$ cat src/rtl/board_pkg.sv
// rtl/board_pkg.sv - board widths, piece code ranges, move status codes, colour helper
package board_pkg;

    localparam int ADDR_W = 6;
    localparam int DATA_W = 6;

    localparam logic [DATA_W-1:0] EMPTY = 6'd0;
    localparam logic [DATA_W-1:0] W_MIN = 6'd1;
    localparam logic [DATA_W-1:0] W_MAX = 6'd16;
    localparam logic [DATA_W-1:0] B_MIN = 6'd17;
    localparam logic [DATA_W-1:0] B_MAX = 6'd32;

    typedef enum logic [2:0] {
        OK        = 3'd0,
        ERR_EMPTY = 3'd1,
        ERR_SELF  = 3'd2,
        ERR_SAME  = 3'd3,
        ERR_TURN  = 3'd4
    } move_status_e;

    // Codes above B_MAX are never written here but still count as black.
    function automatic logic is_black(input logic [DATA_W-1:0] code);
        return code >= B_MIN;
    endfunction

endpackage

$ cat src/rtl/board_move_ctrl.sv
// rtl/board_move_ctrl.sv - atomic move sequencer and query arbiter for the board RAM
module board_move_ctrl
    import board_pkg::*;
(
    input  logic              clk,
    input  logic              reset,
    input  logic              mv_valid,
    output logic              mv_ready,
    input  logic [ADDR_W-1:0] mv_from,
    input  logic [ADDR_W-1:0] mv_to,
    output logic              mv_done,
    output logic [2:0]        mv_status,
    output logic [DATA_W-1:0] mv_capt,
    output logic              turn,
    input  logic              q_valid,
    output logic              q_ready,
    input  logic [ADDR_W-1:0] q_addr,
    output logic              q_rvalid,
    output logic [DATA_W-1:0] q_rdata,
    output logic              ram_en,
    output logic              ram_rw,
    output logic [ADDR_W-1:0] ram_addr,
    output logic [DATA_W-1:0] ram_wdata,
    input  logic [DATA_W-1:0] ram_rdata
);

    typedef enum logic [3:0] {
        S_IDLE, S_RD_SRC, S_CHK_SRC, S_RD_DST, S_CHK_DST,
        S_WR_DST, S_WR_SRC, S_MV_DONE, S_Q_RD, S_Q_DONE
    } state_e;

    state_e            state, state_n;
    logic [ADDR_W-1:0] from_r, to_r, q_addr_r;
    logic [DATA_W-1:0] src_r, dst_r, q_rdata_r;
    logic              rr_last_q;
    move_status_e      status_r, src_status;
    logic              src_err, self_err;
    logic              grant_mv, grant_q;

    // Round robin: on contention, move wins only if the query had the last grant.
    assign grant_mv = mv_valid && (!q_valid || rr_last_q);
    assign grant_q  = q_valid && !grant_mv;

    assign mv_status = status_r;
    assign q_rdata   = (state == S_Q_DONE) ? ram_rdata : q_rdata_r;

    // Source checks in priority order: same square, empty source, wrong side.
    always_comb begin
        src_err    = 1'b1;
        src_status = OK;
        if (from_r == to_r)
            src_status = ERR_SAME;
        else if (ram_rdata == EMPTY)
            src_status = ERR_EMPTY;
        else if (is_black(ram_rdata) != turn)
            src_status = ERR_TURN;
        else
            src_err = 1'b0;
    end

    // Destination may not hold a piece of the side to move.
    always_comb begin
        self_err = (ram_rdata != EMPTY) && (is_black(ram_rdata) == turn);
    end

    // State register.
    always_ff @(posedge clk or negedge reset) begin
        if (!reset) state <= S_IDLE;
        else        state <= state_n;
    end

    // Next state, handshakes and RAM port drive.
    always_comb begin
        state_n   = state;
        mv_ready  = 1'b0;
        q_ready   = 1'b0;
        mv_done   = 1'b0;
        q_rvalid  = 1'b0;
        ram_en    = 1'b0;
        ram_rw    = 1'b0;
        ram_addr  = '0;
        ram_wdata = '0;
        case (state)
            S_IDLE: begin
                if (grant_mv) begin
                    mv_ready = 1'b1;
                    state_n  = S_RD_SRC;
                end else if (grant_q) begin
                    q_ready = 1'b1;
                    state_n = S_Q_RD;
                end
            end
            S_RD_SRC: begin
                ram_en   = 1'b1;
                ram_addr = from_r;
                state_n  = S_CHK_SRC;
            end
            S_CHK_SRC: state_n = src_err ? S_MV_DONE : S_RD_DST;
            S_RD_DST: begin
                ram_en   = 1'b1;
                ram_addr = to_r;
                state_n  = S_CHK_DST;
            end
            S_CHK_DST: state_n = self_err ? S_MV_DONE : S_WR_DST;
            S_WR_DST: begin
                ram_en    = 1'b1;
                ram_rw    = 1'b1;
                ram_addr  = to_r;
                ram_wdata = src_r;
                state_n   = S_WR_SRC;
            end
            S_WR_SRC: begin
                ram_en   = 1'b1;
                ram_rw   = 1'b1;
                ram_addr = from_r;
                state_n  = S_MV_DONE;
            end
            S_MV_DONE: begin
                mv_done = 1'b1;
                state_n = S_IDLE;
            end
            S_Q_RD: begin
                ram_en   = 1'b1;
                ram_addr = q_addr_r;
                state_n  = S_Q_DONE;
            end
            S_Q_DONE: begin
                q_rvalid = 1'b1;
                state_n  = S_IDLE;
            end
            default: state_n = S_IDLE;
        endcase
    end

    // Request latching, fetched pieces, result registers (updated on entry to MV_DONE) and turn.
    always_ff @(posedge clk or negedge reset) begin
        if (!reset) begin
            from_r    <= '0;
            to_r      <= '0;
            q_addr_r  <= '0;
            src_r     <= '0;
            dst_r     <= '0;
            q_rdata_r <= '0;
            rr_last_q <= 1'b1;
            status_r  <= OK;
            mv_capt   <= '0;
            turn      <= 1'b0;
        end else begin
            if (mv_ready) begin
                from_r    <= mv_from;
                to_r      <= mv_to;
                rr_last_q <= 1'b0;
            end
            if (q_ready) begin
                q_addr_r  <= q_addr;
                rr_last_q <= 1'b1;
            end
            if (state == S_CHK_SRC) begin
                src_r <= ram_rdata;
                if (src_err) begin
                    status_r <= src_status;
                    mv_capt  <= '0;
                end
            end
            if (state == S_CHK_DST) begin
                dst_r <= ram_rdata;
                if (self_err) begin
                    status_r <= ERR_SELF;
                    mv_capt  <= '0;
                end
            end
            if (state == S_WR_SRC) begin
                status_r <= OK;
                mv_capt  <= dst_r;
            end
            if (state == S_MV_DONE && status_r == OK)
                turn <= ~turn;
            if (state == S_Q_DONE)
                q_rdata_r <= ram_rdata;
        end
    end

endmodule

$ cat config.mk
export PLATFORM = ihp-sg13g2
export DESIGN_NAME = board_move_ctrl
export DESIGN_NICKNAME = d
export VERILOG_FILES = /design/src/rtl/board_pkg.sv /design/src/rtl/board_move_ctrl.sv
export SDC_FILE = /design/constraint.sdc
export NUM_CORES = 1
export LEC_CHECK = 0
export BUFFER_PORTS_ARGS = -buffer_cell sg13g2_buf_4
export CORE_MARGIN = 25
export CORE_UTILIZATION = 40
export CTS_CLUSTER_SIZE = 7
export DETAILED_ROUTE_END_ITERATION = 10
export GPL_TIMING_DRIVEN = 0
export PLACE_DENSITY = 0.64
export SLEW_MARGIN = 40
export SYNTH_ARGS = -nofsm -noshare
export SYNTH_HDL_FRONTEND = slang
export SYNTH_SLANG_ARGS = --single-unit
$ cat constraint.sdc
create_clock -name clk -period 3.3 [get_ports clk]
set_clock_uncertainty 0.1 [all_clocks]
set_input_delay 0.66 -clock clk [delete_from_list [all_inputs] [get_ports clk]]
set_output_delay 0.66 -clock clk [all_outputs]
set_load 0.005 [all_outputs]
==> summary.txt <==
Critical path
  • Worst setup SP type: flip-flop
  • CP max stage delay: 0.42 ns
  • Crit path kind: reg -> out
  • Req. time, crit path: 2.54 ns
  • FF-to-FF End: from_r[2]
  • Crit path max fanout: 8
  • Critical path cell sequence: buf_8 -> buf_1 -> xnor2_1 -> nor3_1 -> a22oi_1 -> nand2_1 -> buf_4
  • Critical path arrival: 1.54 ns
  • Worst Setup SP: state[2]
  • Crit path capture type: primary output
  • Critical Path Slowest Stage Cell: nor3_1
  • Worst R2R Setup Slack: 1.83 ns
  • Worst r2r src: state[2]
  • Worst r2r path cells: 8

Global routing
  • Metal3 global-route usage: 9.06%
  • Metal2 usage: 12.3%
  • Gr ovfl total: 0
  • GR Util Metal4: 0%
  • Initial antenna violation count: 0
  • GRT Overall Usage: 5.25%
  • Number of global-route vias before repair: 2013
  • GRT busiest layer: Metal2
  • Pin count of the biggest net entering global routing: 9
  • First-pass GRT wire length: 13.9 mm

Routing
  • Drt pass-1 iters: 4
  • Metal2 WL: 4.64 mm
  • Via count: 1855
  • Metal4 Wirelength: 72 um
  • Wire per inst: 29.2 um
  • Final wirelength: 9.14 mm
  • Drt drc: 0
  • Routed wl Metal3: 4.43 mm
  • Initial DRC count: 60
  • Vias per cell: 5.93
  • Final ANT Viol Nets: 0

CTS
  • Root Buffer Master: buf_4
  • Clk buf depth: 2
  • Clock buffer count from CTS: 9
  • Clock sink count: 51
  • Worst-Skew Late Latency: 0.23 ns
  • CTS tree: done
  • Clock transition at path regs: 0.05 ns
  • Cts hold-fix bufs: 0
  • Setup bufs post-CTS: 0
  • # resized after CTS: 0
  • CTS HTree Levels: 3

Final layout
  • N_diodes: 0
  • Cell area after layout: 0.00563 mm2
  • Final layout net count: 338
  • Fill cell count: 614
  • Share of layout cells above drive strength 1: 27.8%
  • Area growth syn-to-layout: 25.5%

Timing
  • Min Hold Slack: 0.193 ns
  • Tmin final: 2.30 ns
  • Endpoints failing setup: 0
  • Relative slew slack: 79.5%
  • Final Hold Violating Endpoints: 0
  • Max-fanout violation count: 0
  • Setup TNS: 0 ns
  • Final worst-path cycle share: 69.8%
  • Max-slew violations: 0
  • RSZ-0062 raised after global routing: no
  • Max Fclk: 0.434 GHz
  • Worst Max-Slew Pin Slew: 0.515 ns

Synthesis
  • Synth top cells by count: 51 x dfrbpq_1, 35 x mux2_1, 25 x nand2_1
  • Most common cell in the synthesized netlist: dfrbpq_1
  • Synth area leaders: dfrbpq_1 56%, mux2_1 14%, nand2_1 4.0%, o21ai_1 2.8%, xor2_1 2.3%
  • Post-synthesis cell count: 224
  • Yosys reg bits: 51
  • Syn Nets: 252
  • Mapped cell area: 0.00448 mm2
  • Yosys top cell area share: 55.8%
  • Synth cell types: 32
  • Register area share after synthesis: 55.8%
  • Mapped Avg Cell Area: 20.0 um2
  • Synth warn: 1
  • Prevailing post-synth register cell: dfrbpq_1
  • Yosys top cell by area: dfrbpq_1

Worst hold path
  • Hold Startpoint: dst_r[1]
  • Worst Hold End: mv_capt[1]
  • Hold Crit Depth: 2
  • Min-delay worst type: reg -> reg

Die
  • I/O Pins: 62
  • Die ar.: 0.0243 mm2
  • Initial Util: 41.8%
  • FP Rows: 27
  • Die Y: 156 um
  • Tapcells: 0
  • Die Width: 156 um
  • Placeable Area: 0.0107 mm2

Status
  • Status: completed

Power
  • Worst IR drop on VDD: 3560 uV
  • Leak Pwr: 356 nW
  • Power per cell area: 436 mW/mm2
  • Power, Total: 0.00245 W

Place
  • Area after DPL: 0.00547 mm2
  • IO buf count: 61
  • GP Congestion: 0.521
  • DP HPWL: 7.24 mm

Job
  • Max-cap viol count: 0
state kept, by name, summed over array words and instances, names as in the netlist, 3 cells and up:
register	count
mv_capt	6
q_rdata_r	6
state	4
q_addr_r	6
from_r	6
src_r	6
mv_status	3
dst_r	6
to_r	6
layer usage:
metal   part of all wire [%]  vias to the layer above
Metal1                     -                      986
Metal2                    51                      855
Metal3                    48                       14
Metal4                  0.79                        0
Metal5                     0                        -
worst max path at each step:
stage / endpoint / slack (ns) / cells past startpoint
after floorplan: q_ready / 1.49 / 5
after CTS: ram_addr[4] / 0.95 / 7
after global routing: ram_addr[4] / 0.83 / 7
final: ram_addr[5] / 1.0 / 7
after global placement: q_ready / 1.24 / 7
after detailed placement: ram_addr[4] / 1.22 / 7
where the power goes:
part | internal (W) | switching, W
combinational | 0.000509 | 0.000359
sequential | 0.00123 | 0.000107
clock | 0.000105 | 0.000136
critical path, delay by kind of cell, from the launching register on:
family / cells / cell delay (ns)
simple gates: 2 / 0.49
xor+xnor: 1 / 0.12
flops: 1 / 0.19
compound gates: 1 / 0.18
buf+inv: 3 / 0.34
cell usage in the layout (no fill, tap or decap), types with 2 or more instances in the layout:
cell,n
or2_1,3
nand2b_2,3
buf_2,2
buf_8,2
buf_1,17
nor4_1,2
or3_1,3
nor2_1,9
buf_4,73
xor2_1,7
o21ai_1,14
nor4_2,2
dfrbpq_1,51
nor3_1,5
nand2_2,2
a22oi_1,9
nand2_1,25
mux2_1,35
nand3_1,9
and2_1,11
inv_1,14
a21oi_1,3
xnor2_1,2
nand2b_1,2
cell type report:
type / instances / area (um2) / area share (%)
buffer: 10 / 131 / 2.32
clock buffer: 9 / 131 / 2.32
clock inverter: 5 / 27.2 / 0.484
inverter: 9 / 49.0 / 0.871
multi-input combinational: 154 / 1800 / 32.1
sequential: 51 / 2500 / 44.4
timing repair buffer: 75 / 987 / 17.5
cells by family (layout without fill, tap and decap cells):
logic type / after synthesis / after routing / synth area share (%)
compound gates: 28 / 28 / 6.23
xor+xnor: 9 / 9 / 2.92
buf+inv: 19 / 108 / 4.01
flops: 51 / 51 / 55.8
mux: 35 / 35 / 14.2
simple gates: 82 / 82 / 16.9
stage by stage:
stage / setup WS [ns] / instances / utilization (%)
after floorplan: 1.49 / 224 / -
after global placement: 1.24 / 285 / 50.0
after detailed placement: 1.22 / 299 / 51.0
after CTS: 0.954 / 313 / 52.4
after global routing: 0.828 / 313 / 52.4
final: 0.996 / 313 / 52.4
Power figures use the tool's default switching activity.
